## config.mk

```make
export PLATFORM = ihp-sg13g2
export DESIGN_NAME = primechk_flat
export DESIGN_NICKNAME = d
export VERILOG_FILES = /design/src/rtl/primechk_if.sv /design/src/rtl/primechk.sv /design/src/flat_wrapper.sv
export SDC_FILE = /design/constraint.sdc
export NUM_CORES = 1
export LEC_CHECK = 0
export ABC_AREA = 1
export BUFFER_PORTS_ARGS = -buffer_cell sg13g2_buf_2
export CAP_MARGIN = 5
export CELL_PAD_IN_SITES_DETAIL_PLACEMENT = 1
export CELL_PAD_IN_SITES_GLOBAL_PLACEMENT = 1
export CORE_ASPECT_RATIO = 2
export CORE_MARGIN = 25
export CORE_UTILIZATION = 45
export CTS_CLUSTER_SIZE = 5
export DETAILED_ROUTE_END_ITERATION = 8
export GPL_ROUTABILITY_DRIVEN = 0
export PLACE_DENSITY = 0.84
export SYNTH_ARGS = -nofsm -noshare
export SYNTH_HDL_FRONTEND = slang
export SYNTH_SLANG_ARGS = --single-unit
```

## constraint.sdc

```tcl
create_clock -name clk -period 2.25 [get_ports clk]
set_input_delay 0.45 -clock clk [delete_from_list [all_inputs] [get_ports clk]]
set_output_delay 0.45 -clock clk [all_outputs]
set_load 0.03 [all_outputs]
```

## src/rtl/primechk_if.sv

```systemverilog
// Host/responder handshake bundle for the primality tester.
// The host drives go/n; the responder returns ready/error/is_prime/res.
interface primechk_if #(
    parameter int WIDTH_LOG = 4
);
    localparam int W = 1 << WIDTH_LOG;

    logic         go;
    logic [W-1:0] n;
    logic         ready;
    logic         error;
    logic         is_prime;
    logic [W-1:0] res;

    modport master (
        output go,
        output n,
        input  ready,
        input  error,
        input  is_prime,
        input  res
    );

    modport slave (
        input  go,
        input  n,
        output ready,
        output error,
        output is_prime,
        output res
    );
endinterface

```

## src/rtl/primechk.sv

```systemverilog
// Primality tester: odd trial division with a bit-serial restoring divider.
// Reports is_prime and the smallest factor >1 (n itself when prime, 0 when n<2).
// Trial divisors run d = 3, 5, 7, ... while d*d <= n; d*d is tracked
// incrementally in sq so no multiplier is needed.
module primechk #(
    parameter int WIDTH_LOG = 4
) (
    input  logic       clk,
    input  logic       rst,
    primechk_if.slave  bus
);
    localparam int W = 1 << WIDTH_LOG;

    typedef enum logic [2:0] {
        IDLE  = 3'd0,
        CHECK = 3'd1,
        TEST  = 3'd2,
        DIV   = 3'd3,
        REM   = 3'd4
    } state_t;

    state_t               state;
    state_t               state_next;

    // Control / result registers (reset)
    logic                 ready;
    logic                 ready_next;
    logic                 error;
    logic                 error_next;
    logic                 is_prime;
    logic                 is_prime_next;
    logic [W-1:0]         res;
    logic [W-1:0]         res_next;

    // Datapath registers (not reset; always loaded before use)
    logic [W-1:0]         n_r;
    logic [W-1:0]         n_next;
    logic [W-1:0]         d;
    logic [W-1:0]         d_next;
    logic [2*W-1:0]       sq;
    logic [2*W-1:0]       sq_next;
    logic [W:0]           rem;
    logic [W:0]           rem_next;
    logic [WIDTH_LOG-1:0] cnt;
    logic [WIDTH_LOG-1:0] cnt_next;

    // Partial remainder after shifting in the current dividend bit
    logic [W:0]           rem_shift;

    assign bus.ready    = ready;
    assign bus.error    = error;
    assign bus.is_prime = is_prime;
    assign bus.res      = res;

    // Next-state, datapath and result logic; everything holds by default
    always_comb begin
        state_next    = state;
        ready_next    = ready;
        is_prime_next = is_prime;
        res_next      = res;
        n_next        = n_r;
        d_next        = d;
        sq_next       = sq;
        rem_next      = rem;
        cnt_next      = cnt;

        // A go seen while busy is a protocol error; it sticks until rst
        error_next    = error | (bus.go & ~ready);

        rem_shift     = {rem[W-1:0], n_r[cnt]};

        case (state)
            IDLE: begin
                if (bus.go && ready && !error) begin
                    n_next     = bus.n;
                    ready_next = 1'b0;
                    state_next = CHECK;
                end
            end

            CHECK: begin
                if (n_r < W'(2)) begin
                    res_next      = '0;
                    is_prime_next = 1'b0;
                    ready_next    = 1'b1;
                    state_next    = IDLE;
                end else if (n_r == W'(2)) begin
                    res_next      = W'(2);
                    is_prime_next = 1'b1;
                    ready_next    = 1'b1;
                    state_next    = IDLE;
                end else if (!n_r[0]) begin
                    res_next      = W'(2);
                    is_prime_next = 1'b0;
                    ready_next    = 1'b1;
                    state_next    = IDLE;
                end else begin
                    d_next        = W'(3);
                    sq_next       = (2*W)'(9);
                    state_next    = TEST;
                end
            end

            TEST: begin
                // Once d*d exceeds n no factor remains to be found
                if (sq > {{W{1'b0}}, n_r}) begin
                    res_next      = n_r;
                    is_prime_next = 1'b1;
                    ready_next    = 1'b1;
                    state_next    = IDLE;
                end else begin
                    rem_next      = '0;
                    cnt_next      = WIDTH_LOG'(W - 1);
                    state_next    = DIV;
                end
            end

            DIV: begin
                // One restoring-division step per cycle, MSB first
                if (rem_shift >= {1'b0, d}) begin
                    rem_next = rem_shift - {1'b0, d};
                end else begin
                    rem_next = rem_shift;
                end
                cnt_next = cnt - WIDTH_LOG'(1);
                if (cnt == '0) begin
                    state_next = REM;
                end
            end

            REM: begin
                if (rem == '0) begin
                    res_next      = d;
                    is_prime_next = 1'b0;
                    ready_next    = 1'b1;
                    state_next    = IDLE;
                end else begin
                    // (d+2)^2 = d^2 + 4d + 4, computed from the old d
                    sq_next    = sq + {{(W-2){1'b0}}, d, 2'b00} + (2*W)'(4);
                    d_next     = d + W'(2);
                    state_next = TEST;
                end
            end

            default: begin
                state_next = IDLE;
            end
        endcase
    end

    // State and control/result registers with synchronous reset
    always_ff @(posedge clk) begin
        if (rst) begin
            state    <= IDLE;
            ready    <= 1'b1;
            error    <= 1'b0;
            is_prime <= 1'b0;
            res      <= '0;
        end else begin
            state    <= state_next;
            ready    <= ready_next;
            error    <= error_next;
            is_prime <= is_prime_next;
            res      <= res_next;
        end
    end

    // Datapath registers; a reset abandons them and they reload on the next go
    always_ff @(posedge clk) begin
        n_r <= n_next;
        d   <= d_next;
        sq  <= sq_next;
        rem <= rem_next;
        cnt <= cnt_next;
    end
endmodule

```

## src/flat_wrapper.sv

```systemverilog
// flat-port wrapper written by rule: the top's interface ports become plain ports
module primechk_flat 
#(
    parameter int WIDTH_LOG = 4
)
  (clk, rst, bus_go, bus_n, bus_ready, bus_error, bus_is_prime, bus_res);
  primechk_if #(.WIDTH_LOG(WIDTH_LOG)) bus_i ();
  input  logic clk;
  input  logic rst;
  input wire logic [$bits(bus_i.go)-1:0] bus_go;
  input wire logic [$bits(bus_i.n)-1:0] bus_n;
  output wire logic [$bits(bus_i.ready)-1:0] bus_ready;
  output wire logic [$bits(bus_i.error)-1:0] bus_error;
  output wire logic [$bits(bus_i.is_prime)-1:0] bus_is_prime;
  output wire logic [$bits(bus_i.res)-1:0] bus_res;
  assign bus_i.go = bus_go;
  assign bus_i.n = bus_n;
  assign bus_ready = bus_i.ready;
  assign bus_error = bus_i.error;
  assign bus_is_prime = bus_i.is_prime;
  assign bus_res = bus_i.res;
  primechk #(.WIDTH_LOG(WIDTH_LOG)) u_core (.clk(clk), .rst(rst), .bus(bus_i));
endmodule
```

Yosys cells after proc, flatten, opt, wreduce, memory -nomap -nowiden. Index checks and enable logic that the tools add are counted.

Add/subtract/negate cells: 5. Order comparisons: 4. Equal/unequal tests: 15. Mux-type cells: 43. Bitwise gates (word level): 3. Reduce and logical (&&, ||, !) cells: 16.

Operators with widths (number): two-way mux 16 bit (9); two-way mux 32 bit (4); case mux 32 bit (2 select lines) (1); case mux 16 bit (3 select lines) (1); two-way mux 17 bit (2); case mux 17 bit (2 select lines) (1); adder 32 x 18 -> 32 bit (1); adder 32 x 3 -> 32 bit, second input constant (1); greater-than comparator 32 x 16 -> 1 bit (1); case mux 16 bit (2 select lines) (1); greater-or-equal comparator 17 x 16 -> 1 bit (1); logical NOT 17 bit (1); subtractor 17 x 16 -> 17 bit (1); adder 16 x 2 -> 16 bit, second input constant (1); == test 16 x 2 -> 1 bit, second input constant (1); < comparator 16 x 2 -> 1 bit, second input constant (1); case mux 3 bit (5 select lines) (1); two-way mux 3 bit (4); two-way mux 1 bit (11); inequality test 2 x 1 -> 1 bit, second input constant (5); AND reduction 5 bit (2); inequality test 2 bit, second input constant (4); case mux 4 bit (2 select lines) (1); == test 3 x 2 -> 1 bit, second input constant (2); 22 further kinds (28).

Register bits after elaboration: 107. Input bits: 19. Output and inout port bits: 19. Word-level logic and storage cells: 96.

Depth between registers and ports, before layout.
Word-level depth: 5. Depth in mapped cells: 22. Mapped depth without buffers: 22.

Least setup slack after synthesis. OpenSTA, ideal clock, no wires.

Path kind: reg-to-reg. Start point: register u_core.d[1]. End point: register u_core.sq[30]. Setup time: 0.119 ns. Arrival: 1.701 ns. Required time: 2.131 ns. Setup slack: 0.430 ns. Cell stages (with the launch flop): 22. Buffers on the path: 2. Clock period less this slack: 1.820 ns. Cells stage by stage: dfrbpq_1 > buf_16 > nor2_2 > o21ai_1 > nand2_2 > nand2_2 > nand4_1 > nand2_2 > nand3_1 > nand2_2 > nand2_2 > nand2_2 > nand2_2 > nand2_2 > nand3_1 > nand3_1 > nand3_1 > buf_4 > nor2_2 > nand3_1 > nand2_1 > nor2b_2.

Cells in the longest elaborated chain, start to end: 4.

Ends and longest elaborated chain: start: declaration (RTL line primechk.sv:38) `logic [W-1:0] d;`; start signal: assignment (RTL line primechk.sv:171) `d <= d_next;`; adder 32 x 18 -> 32 bit (RTL line primechk.sv:139) `sq_next = sq + {{(W-2){1'b0}}, d, 2'b00} + (2*W)'(4);`; adder 32 x 3 -> 32 bit (RTL line primechk.sv:139); two-way mux 32 bit (RTL line primechk.sv:132) `if (rem == '0) begin`; case mux 32 bit (2 select lines) (RTL line primechk.sv:72) `case (state)`; end signal: assignment (RTL line primechk.sv:172) `sq <= sq_next;`; end: declaration (RTL line primechk.sv:40) `logic [2*W-1:0] sq;`.

Every way passes these cells. The select of a mux whose other input is x is not followed. A chain may end at the register's enable or synchronous reset.

Final worst setup path.
Start point: register u_core.d[2]. End point: register u_core.sq[17].

The elaborated chain is that of the path after synthesis.

==> out/summary.txt <==
Nets@finish -> 1138
Combinational Power Share -> 38.6%
Buffer depth of the longest clock path -> 2
Run status -> finished, violations left
Reg2Reg Launch Point -> u_core.d[2]
Area Overhead vs Synth -> 17.7%
All-Layer GR Usage -> 8.65%
Worst EP required -> 2.42 ns
GRT overflow -> 0
Crit path depth -> 17
PortBufs -> 37
Syn Area/Cell -> 13.0 um2
VDD IR max -> 10200 uV
Number of global-route vias before repair -> 6456
Sink Count -> 103
Via count -> 6779
Slew @ Worst Pin -> 0.319 ns
Chip height -> 281 um
Net Sw Frac -> 35.5%
Reg2reg path depth -> 17
Max transition margin -> 87.3%
Post-synth top area share -> 41.9%
Synth Cell Area -> 12000 um2
Core ar. -> 26100 um2
Tcrit/Tclk final -> 94.2%
Data arrival, critical path -> 2.29 ns
Switching power -> 2.92 mW
Worst-skew pair later-pin latency -> 0.31 ns
Slew Limit Fails -> 0
Seq pwr share -> 41.1%
CP top delay family -> simple AND/OR/NAND/NOR gates
Detail Placement HPWL -> 24.5 mm
DR WL/cell -> 26.6 um
Layout cell share with drive strength beyond 1 -> 8.79%
Antenna diodes -> 0
Critical path endpoint category -> register
Reg-to-reg slack, setup -> 0.13 ns
Gate Count Post-Synth -> 926
Critical Path Slowest Stage Cell -> dfrbpq_2
Final WS setup -> 0.131 ns
Rows -> 60
DRT Pass-1 Iters -> 4
Num CTS Buffers -> 17
Register area share after synthesis -> 41.9%
Min Tclk post-route -> 2.12 ns
Power Total -> 8.23 mW
DRC viols -> 0
Max-fanout violation count -> 1
Pwr dens -> 581 nW/um2
Setup TNS -> 0 ns
Cts hold-fix bufs -> 0
Post-synthesis cell type count -> 33
Vias/cell -> 6.02
Fin util -> 54.3%
Synth top area cells -> dfrbpq_1 42%, o21ai_1 8.1%, nor2_1 7.5%, a21oi_1 6.7%, nand2_1 6.3%
Worst setup endpoint -> u_core.sq[17]
Main synth FF type -> dfrbpq_1
Starting Density -> 46.1%
Peak Freq -> 472 MHz
CTS clk-pin slew, worst paths -> 0.03 ns
#FFs+latches synth -> 103
Die ar. -> 46600 um2
CP Buf/Inv Count -> 1
Max-Cap Viols -> 0
Violated checks -> max-fanout violations
Clk pwr share -> 20.3%
Initial antenna violation count -> 0
Skew final -> 0.0197 ns
First-pass GRT wire length -> 45.8 mm
Root buffer cell -> buf_8
Worst Path Class, Setup -> reg -> reg
TAP cells -> 0
Drt total wl -> 30.0 mm
CTS tree -> done
Number of DRC markers in iteration 0 -> 502
Final hold vios -> 0
Maximum fanout along the worst path -> 6
Pin count of the biggest net entering global routing -> 17
H-tree depth -> 4
Reg2reg end -> u_core.sq[17]
Crit-path max cell delay -> 0.23 ns
Post-place setup slack -> -0.0248 ns
Crit. Startpoint -> u_core.d[2]
Crit-path cells -> nor2_2 -> o21ai_1 -> nand2_2 -> nand2_2 -> nand4_1 -> buf_1 -> nor2b_1 -> nand2b_1 -> o21ai_1 -> nand3_1 -> nand2_1 -> nand2_2 -> o21ai_1 -> nand3_1 -> nand3_1 -> nand2_1 -> o21ai_1
HP Class -> reg -> reg
Ys Warns -> 1
Overall die width -> 166 um
Cell taking the most area after synthesis -> dfrbpq_1
Crit path top cell by count -> o21ai_1
Filler cell count -> 1973
Post-route ant nets -> 0
# setup viols final -> 0
CP Launch Type -> register
Leakage power -> 679 nW
Internal power -> 5.31 mW
Number of I/O pins -> 38
==> cell usage after synthesis, types with 4 or more instances <==
cell and count:
o21ai_1 108, and2_1 13, and3_1 5, nand4_1 6, a22oi_1 22, nor2_2 4
dfrbpq_1 103, nand2_1 105, xnor2_1 15, a21o_1 13, nand2_2 10, buf_1 28
nor3_1 24, nor2b_1 20, buf_2 8, inv_1 126, a21oi_1 89, nand3_1 45
nor2_1 124, xor2_1 17, nor4_1 10, nand2b_1 14
==> layer usage <==
metal	up-vias	routed length (um)	GRT usage, %
Metal5	-	56	0
Metal4	15	3060	1.49
Metal3	281	9240	9.44
Metal2	3064	17600	25.7
Metal1	3419	-	-
==> state kept, by name (all words and copies together) (netlist names) <==
name	flops
u_core.n_r	16
u_core.bus.ready	1
u_core.d	15
u_core.bus.res	16
u_core.cnt	4
u_core.state	3
u_core.rem	17
u_core.sq	29
u_core.bus.is_prime	1
u_core.bus.error	1
==> what timing repair did <==
item	4_1_cts	5_1_grt
pin swaps	1	7
cloned	0	0
endpoints found under the hold margin	0	0
resized for setup	0	15
endpoints found under the setup margin	23	42
setup buffers	4	10
==> worst min-delay path, stage by stage, from the launching register on <==
cell and delay [ns]:
dfrbpq_1 0.18, nand2_1 0.04, o21ai_1 0.04
==> cell usage in the layout, fill, tap and decap left out <==
master | Yosys | routed
inv_1 | 126 | 131
nor2_1 | 124 | 123
o21ai_1 | 108 | 108
nand2_1 | 105 | 103
tiehi | 1 | 103
dfrbpq_1 | 103 | 100
a21oi_1 | 89 | 89
buf_1 | 28 | 62
buf_2 | 8 | 46
nand3_1 | 45 | 45
nor3_1 | 24 | 23
a22oi_1 | 22 | 22
nor2b_1 | 20 | 20
xor2_1 | 17 | 17
buf_16 | 1 | 16
xnor2_1 | 15 | 15
nand2b_1 | 14 | 13
a21o_1 | 13 | 13
and2_1 | 13 | 12
nand2_2 | 10 | 12
nor4_1 | 10 | 10
nand4_1 | 6 | 6
nor2_2 | 4 | 5
inv_2 | 1 | 5
and3_1 | 5 | 5
buf_4 | 2 | 4
nor3_2 | 2 | 3
dfrbpq_2 | 0 | 3
nand3b_1 | 2 | 2
a221oi_1 | 2 | 2
mux2_1 | 2 | 2
buf_8 | 2 | 2
or2_1 | 1 | 1
and2_2 | 0 | 1
nand2b_2 | 0 | 1
nor2b_2 | 1 | 1
==> stage by stage <==
stage	instances	hold WS (ns)	area, um2
floorplan	1028	0.267	12800
finish	1126	0.301	14200
CTS	1117	0.290	14100
global route	1126	0.283	14200
global placement	1087	0.287	13200
detailed placement	1087	0.292	13200
==> power by group through the flow <==
| stage | logic, mW | registers, mW | clock network (mW) |
|---|---|---|---|
| CTS | 3.11 | 3.38 | 1.69 |
| global placement | 3.03 | 3.39 | 0 |
| global route | 3.54 | 3.43 | 1.76 |
| finish | 3.17 | 3.38 | 1.67 |
| floorplan | 2.02 | 3.42 | 0 |
| detailed placement | 3.07 | 3.40 | 0 |
==> cell families (layout without fill, tap and decap cells) <==
family / Yosys count / count (layout) / synth area share, %
AOI/OAI and AO/OA: 234 / 234 / 18.4
xor gates and xnor gates: 32 / 32 / 3.86
buffers and inverters: 168 / 266 / 9.05
DFF: 103 / 103 / 41.9
muxes: 2 / 2 / 0.301
other: 1 / 103 / 0.0602
and+or+nand+nor: 386 / 386 / 26.4
==> worst min-delay path by stage <==
stage,end,cells after the start,start,slack (ns)
final,u_core.rem[16],2,u_core.rem[16],0.30
after global routing,u_core.n_r[13],3,bus_n[13],0.28
after CTS,u_core.bus.res[1],2,rst,0.29
after detailed placement,u_core.rem[16],2,u_core.rem[16],0.29
after global placement,u_core.rem[16],2,u_core.rem[16],0.29
after floorplan,u_core.rem[16],2,u_core.rem[16],0.27
==> area by class of cell <==
cell class              count  area (um2)  share of cell area [%]
multi-input cells         654        5930                    41.8
flip-flops and latches    103        5050                    35.6
repair buffers            113         949                    6.69
clock buffers              17         749                    5.29
tie cells                 103         748                    5.27
inverters                 127         700                    4.94
clock inverters             9        49.0                   0.346
No activity file was read; power rests on OpenSTA's default activity.
